File: src/rtl/seg_scan_driver.sv
// Time-multiplexed seven-segment scan driver: rotates active-low digit enables,
// decodes the returned hex digit into blanked, registered segment/dp lines.
module seg_scan_driver #(
    parameter int NUM_DIGITS     = 8,
    parameter int SCAN_DIV       = 100000,
    parameter int BLANK_CYC      = 2,
    parameter int SEG_ACTIVE_LOW = 1
) (
    input  logic                  clk,
    input  logic                  rst_n,
    input  logic [3:0]            num,
    input  logic [NUM_DIGITS-1:0] digit_mask,
    input  logic [NUM_DIGITS-1:0] dp_mask,
    output logic [NUM_DIGITS-1:0] en,
    output logic [6:0]            seg,
    output logic                  dp,
    output logic                  frame_tick
);

    localparam int IDX_W = (NUM_DIGITS > 1) ? $clog2(NUM_DIGITS) : 1;
    localparam int CNT_W = (SCAN_DIV > 1) ? $clog2(SCAN_DIV) : 1;
    localparam logic [CNT_W-1:0] CNT_LAST = CNT_W'(SCAN_DIV - 1);
    localparam logic [IDX_W-1:0] IDX_RST  = IDX_W'(NUM_DIGITS - 1);
    localparam logic             DP_OFF   = (SEG_ACTIVE_LOW != 0);
    localparam logic [6:0]       SEG_OFF  = (SEG_ACTIVE_LOW != 0) ? 7'h7F : 7'h00;

    logic [CNT_W-1:0]      div_cnt, div_next;
    logic [IDX_W-1:0]      idx, idx_next, above_idx, lowest_idx;
    logic                  act, act_next;
    logic                  boundary, found_above, found_any, show;
    logic [NUM_DIGITS-1:0] en_next;
    logic [6:0]            seg_next;
    logic                  dp_next, tick_next;

    function automatic logic [6:0] hex_to_seg(input logic [3:0] v);
        logic [6:0] s;
        case (v)
            4'h0: s = 7'h3F;  4'h1: s = 7'h06;  4'h2: s = 7'h5B;  4'h3: s = 7'h4F;
            4'h4: s = 7'h66;  4'h5: s = 7'h6D;  4'h6: s = 7'h7D;  4'h7: s = 7'h07;
            4'h8: s = 7'h7F;  4'h9: s = 7'h6F;  4'hA: s = 7'h77;  4'hB: s = 7'h7C;
            4'hC: s = 7'h39;  4'hD: s = 7'h5E;  4'hE: s = 7'h79;  default: s = 7'h71;
        endcase
        return s;
    endfunction

    // Find both the next used digit above idx and the lowest used digit, for circular wrap.
    always_comb begin
        found_above = 1'b0;
        found_any   = 1'b0;
        above_idx   = idx;
        lowest_idx  = idx;
        for (int i = 0; i < NUM_DIGITS; i++) begin
            if (digit_mask[i]) begin
                if (!found_any) begin
                    lowest_idx = IDX_W'(i);
                    found_any  = 1'b1;
                end
                if (!found_above && (i > int'(idx))) begin
                    above_idx   = IDX_W'(i);
                    found_above = 1'b1;
                end
            end
        end
    end

    // Outputs are computed from the post-edge slot position so that the first
    // cycle of a new slot is already blanked and never shows the old digit.
    always_comb begin
        boundary = (div_cnt == CNT_LAST);
        div_next = boundary ? '0 : div_cnt + 1'b1;
        idx_next = idx;
        act_next = act;
        if (boundary) begin
            act_next = found_any;
            if (found_any) begin
                idx_next = found_above ? above_idx : lowest_idx;
            end
        end
        tick_next = boundary && found_any && (idx_next <= idx);
        en_next   = (act_next && digit_mask[idx_next]) ? ~(NUM_DIGITS'(1) << idx_next) : '1;
        show      = (en_next != '1) && (int'(div_next) >= BLANK_CYC);
        seg_next  = SEG_OFF;
        dp_next   = DP_OFF;
        if (show) begin
            seg_next = (SEG_ACTIVE_LOW != 0) ? ~hex_to_seg(num) : hex_to_seg(num);
            dp_next  = dp_mask[idx_next] ^ DP_OFF;
        end
    end

    always_ff @(posedge clk or negedge rst_n) begin
        if (!rst_n) begin
            div_cnt    <= '0;
            idx        <= IDX_RST;
            act        <= 1'b0;
            en         <= '1;
            seg        <= SEG_OFF;
            dp         <= DP_OFF;
            frame_tick <= 1'b0;
        end else begin
            div_cnt    <= div_next;
            idx        <= idx_next;
            act        <= act_next;
            en         <= en_next;
            seg        <= seg_next;
            dp         <= dp_next;
            frame_tick <= tick_next;
        end
    end

endmodule

File: config.mk
export PLATFORM = asap7
export DESIGN_NAME = seg_scan_driver
export DESIGN_NICKNAME = d
export VERILOG_FILES = /design/src/rtl/seg_scan_driver.sv
export SDC_FILE = /design/constraint.sdc
export NUM_CORES = 1
export LEC_CHECK = 0
export BUFFER_PORTS_ARGS = -buffer_cell BUFx4_ASAP7_75t_R
export CAP_MARGIN = 20
export CORE_UTILIZATION = 45
export CORNER = BC
export CTS_CLUSTER_DIAMETER = 30
export DETAILED_ROUTE_END_ITERATION = 8
export PLACE_DENSITY = 0.69
export SETUP_SLACK_MARGIN = 2.0
export SLEW_MARGIN = 20
export SYNTH_ARGS = -nofsm -noshare
export SYNTH_HDL_FRONTEND = slang
export SYNTH_SLANG_ARGS = --single-unit
File: constraint.sdc
# times in ps, capacitances in fF
create_clock -name clk -period 330 [get_ports clk]
set_clock_uncertainty 5 [all_clocks]
set_input_delay 33 -clock clk [delete_from_list [all_inputs] [get_ports clk]]
set_output_delay 33 -clock clk [all_outputs]
set_load 5 [all_outputs]
==> implementation parameters <==
Parameter                              Value

Route
  WL/cell ... approximately 1.7 um
  Sum of routed wire length over all layers ... 710 um
  Wl on M2 ... between 200 and 300 um
  Iteration-0 DRC Markers ... between 40 and 50
  DRC violation count after routing ... 0
  M3 routed wirelength ... between 300 and 400 um
  Initial DRT Pass Iterations ... 2
  Antenna-violating nets left ... 0
  Number of vias per cell after detailed routing ... 6.63
  Via Count ... 2832
  WL M4 ... 65 um

Setup path
  Type of origin of the critical path ... flip-flop
  Launching element of the worst setup path ... div_cnt[2]
  Required time at the endpoint of the critical path ... about 350 ps
  Nature of the critical path endpoint ... flip-flop
  Path type of the worst setup path ... flip-flop to flip-flop
  Maximum net fanout on the critical path ... 8
  Endpoint arrival time on the critical path ... about 340 ps
  Launching point of the worst reg2reg path ... div_cnt[2]

Power
  Largest voltage drop on the vdd net ... roughly 0.0017 V
  Static leakage ... 0.0259 uW
  Power density over the cells ... 6510 nW/um2

STA
  Final TNS setup ... 0 ps
  RSZ-0062 raised after global routing ... false
  Tightest Pin Transition ... about 100 ps
  Total of endpoints with negative setup slack in the final report ... 0
  Number of failing hold endpoints at the final stage ... 0
  Headroom to the max-slew limit ... 67.5%
  Tmin final ... approximately 320 ps
  Final worst-path cycle share ... about 97%
  Max Fclk ... approximately 3.1 GHz
  Number of max-slew violations in the final report ... 0

CTS
  Max H-tree Level ... 2
  Number of setup buffers added after CTS ... 0
  Number of buffers added to fix hold violations after cts ... 1
  Total number of clock tree sinks ... 38
  Worst-case clock buffer depth ... 2
  Clock tree root buffer cell ... BUFx2_ASAP7_75t_R
  Inserted Clock Buffers ... 5
  Number of gates resized after cts ... 0
  CTS tree ... built
  Clock input transition at the sequential cells of the worst setup and hold paths ... around 27 ps
  Worst skew pair latency ... 39 ps

Logic synthesis
  Library cells used by synthesis ... 32
  Main flop type after synthesis ... DFFASRHQNx1_ASAP7_75t_R
  Area of the mapped netlist ... 36.8 um2
  FF+latch count, synth ... 38
  Mapped Cells ... between 200 and 300
  Fraction of synthesis flops using an asynchronous set or reset pin ... 100%
  Post-Syn Area per Cell ... between 0.1 and 0.15 um2
  Synth Warn # ... 1
  Proportion of synthesized chip area in sequential cells ... about 39%

Floorplanning
  Boundary Pins ... 39
  Initial standard-cell utilization of the core ... about 46%
  Die footprint ... 122 um2
  Number of placement rows ... 33
  Height of the chip ... ~11 um
  Core region area ... roughly 80 um2
  DIE WIDTH ... roughly 11 um

Placed design
  Detailed Place HPWL ... about 560 um
  Final weighted congestion in routability-driven placement ... roughly 0.55
  Quantity of I/O buffers inserted on ports ... 38
  Placed cell count ... around 420

Job
  Max-Cap Viols ... 0

Global routing
  Wire length of the first global-routing pass ... approximately 1200 um
  Vias in the first global route ... 2553
  Tot GR Track Use ... under 10%
  Maximum number of pins on one net before global-route repair ... 39
  Final global-route overflow total ... 0

Finish
  Layout Area Growth over Synthesis ... 22.6%
  Total Nets Final ... roughly 380
  Count of antenna diodes in the layout ... 0
  Share of final-layout standard cells stronger than drive strength 1 ... a little over a third
  Count of non-filler cells in the finished layout ... roughly 430

Run status
  Result of the run ... complete, no violations

Min path
  Hold crit path type ... input port to async pin
## cell type report
class	instances	area, um2
Clock inverter	2	0.146
Sequential cell	38	14.4
Timing Repair Buffer	53	5.18
Tie cell	38	1.66
Clock buffer	6	0.539
Tap cell	66	1.92
Inverter	38	1.68
Multi-Input combinational cell	186	19.5
Fill cell	438	34.8
## Yosys cell counts (2+ instances only)
master	count	area, um2
XOR2x2_ASAP7_75t_R	9	1.44
AND3x1_ASAP7_75t_R	10	0.875
AND2x2_ASAP7_75t_R	13	1.14
NAND2x1_ASAP7_75t_R	12	1.05
AOI211x1_ASAP7_75t_R	2	0.350
NOR3x1_ASAP7_75t_R	2	0.321
AOI221x1_ASAP7_75t_R	2	0.408
INVx1_ASAP7_75t_R	37	1.62
OR4x1_ASAP7_75t_R	11	1.12
AND5x1_ASAP7_75t_R	2	0.233
OR3x1_ASAP7_75t_R	25	2.19
OA21x2_ASAP7_75t_R	12	1.22
AO32x1_ASAP7_75t_R	3	0.350
AND4x1_ASAP7_75t_R	5	0.510
AO21x1_ASAP7_75t_R	18	1.57
DFFASRHQNx1_ASAP7_75t_R	38	14.4
OR5x1_ASAP7_75t_R	5	0.583
OA211x2_ASAP7_75t_R	10	1.17
AOI22x1_ASAP7_75t_R	2	0.292
NOR2x1_ASAP7_75t_R	12	1.05
AO221x2_ASAP7_75t_R	3	0.481
OR2x2_ASAP7_75t_R	12	1.05
BUFx2_ASAP7_75t_R	15	1.09
OAI21x1_ASAP7_75t_R	10	1.17
## through the flow
stage	total power [uW]	instance area, um2	hold WS [ps]	setup WS, ps	utilization (%)
after global placement	200	44.3	44.2	12.0	55.5
after floorplan	178	38.4	2.21	2.38	-
final	293	45.1	4.07	9.27	56.4
after global routing	304	45.1	4.02	2.08	56.4
after detailed placement	201	44.3	44.4	12.0	55.5
after CTS	296	45.1	10.8	12.4	56.4
## kinds of logic (layout without fill, tap and decap cells)
logic type	count (synthesis)	after routing	share of synthesized area [%]
XOR/XNOR	10	10	4.36
AND/OR/NAND/NOR	110	110	27.8
adder cells (fa/ha/maj)	1	1	0.357
AO/OA/AOI/OAI	65	65	20.6
other	1	38	0.119
flip-flops	38	38	39.2
buffers and inverters	53	99	7.54
## metal layers
metal	up-vias	global-route usage (%)	part of all wire, %
M7	-	0	0
M6	0	0	0
M4	30	2.56	9.2
M1	1095	-	-
M5	0	1.77	3.1
M2	1556	16.7	37
M3	151	14.6	51
## critical path, cell delays in order, from the launching register on
cell and delay, ps:
DFFASRHQNx1_ASAP7_75t_R 54, OR4x1_ASAP7_75t_R 35, NOR2x1_ASAP7_75t_R 10, AND4x1_ASAP7_75t_R 42
OAI21x1_ASAP7_75t_R 27, AO32x1_ASAP7_75t_R 31, OR3x1_ASAP7_75t_R 25, OA211x2_ASAP7_75t_R 31
OAI21x1_ASAP7_75t_R 21, AO221x2_ASAP7_75t_R 23
## sequential cells by signal (all words and copies together), names as in the netlist
name	count
dp	1
frame_tick	1
div_cnt	17
seg	7
en	8
idx	3
act	1
## worst paths after layout
| check | endpoint | slack (ps) | depth (start not counted) |
|---|---|---|---|
| max | seg[0] | 9 | 9 |
| min | div_cnt[1] | 4 | 2 |
| max reg2reg | seg[0] | 9 | 9 |
| min reg2reg | div_cnt[0] | 46 | 1 |
| max in group asynchronous | idx[0] | 257 | 2 |
| min in group clk | seg[2] | 16 | 2 |
## report_power, final
group,internal [uW],switching [uW],leakage [uW],total (uW)
registers,129,1.42,0.00442,131
logic,30.2,35.8,0.0210,66.1
clock network,37.5,59.2,0.000468,96.7
total,197,96.4,0.0259,293
## placed cells by master, fill, tap and decap left out, types with 11 or more instances in the layout
cell type / count
DFFASRHQNx1_ASAP7_75t_R: 38
OR3x1_ASAP7_75t_R: 25
OR2x2_ASAP7_75t_R: 12
TIEHIx1_ASAP7_75t_R: 38
AO21x1_ASAP7_75t_R: 18
OR4x1_ASAP7_75t_R: 11
BUFx4_ASAP7_75t_R: 38
AND2x2_ASAP7_75t_R: 13
NOR2x1_ASAP7_75t_R: 12
OA21x2_ASAP7_75t_R: 12
INVx1_ASAP7_75t_R: 37
BUFx3_ASAP7_75t_R: 14
NAND2x1_ASAP7_75t_R: 12
Note: power is estimated with default switching activity, not from simulation.
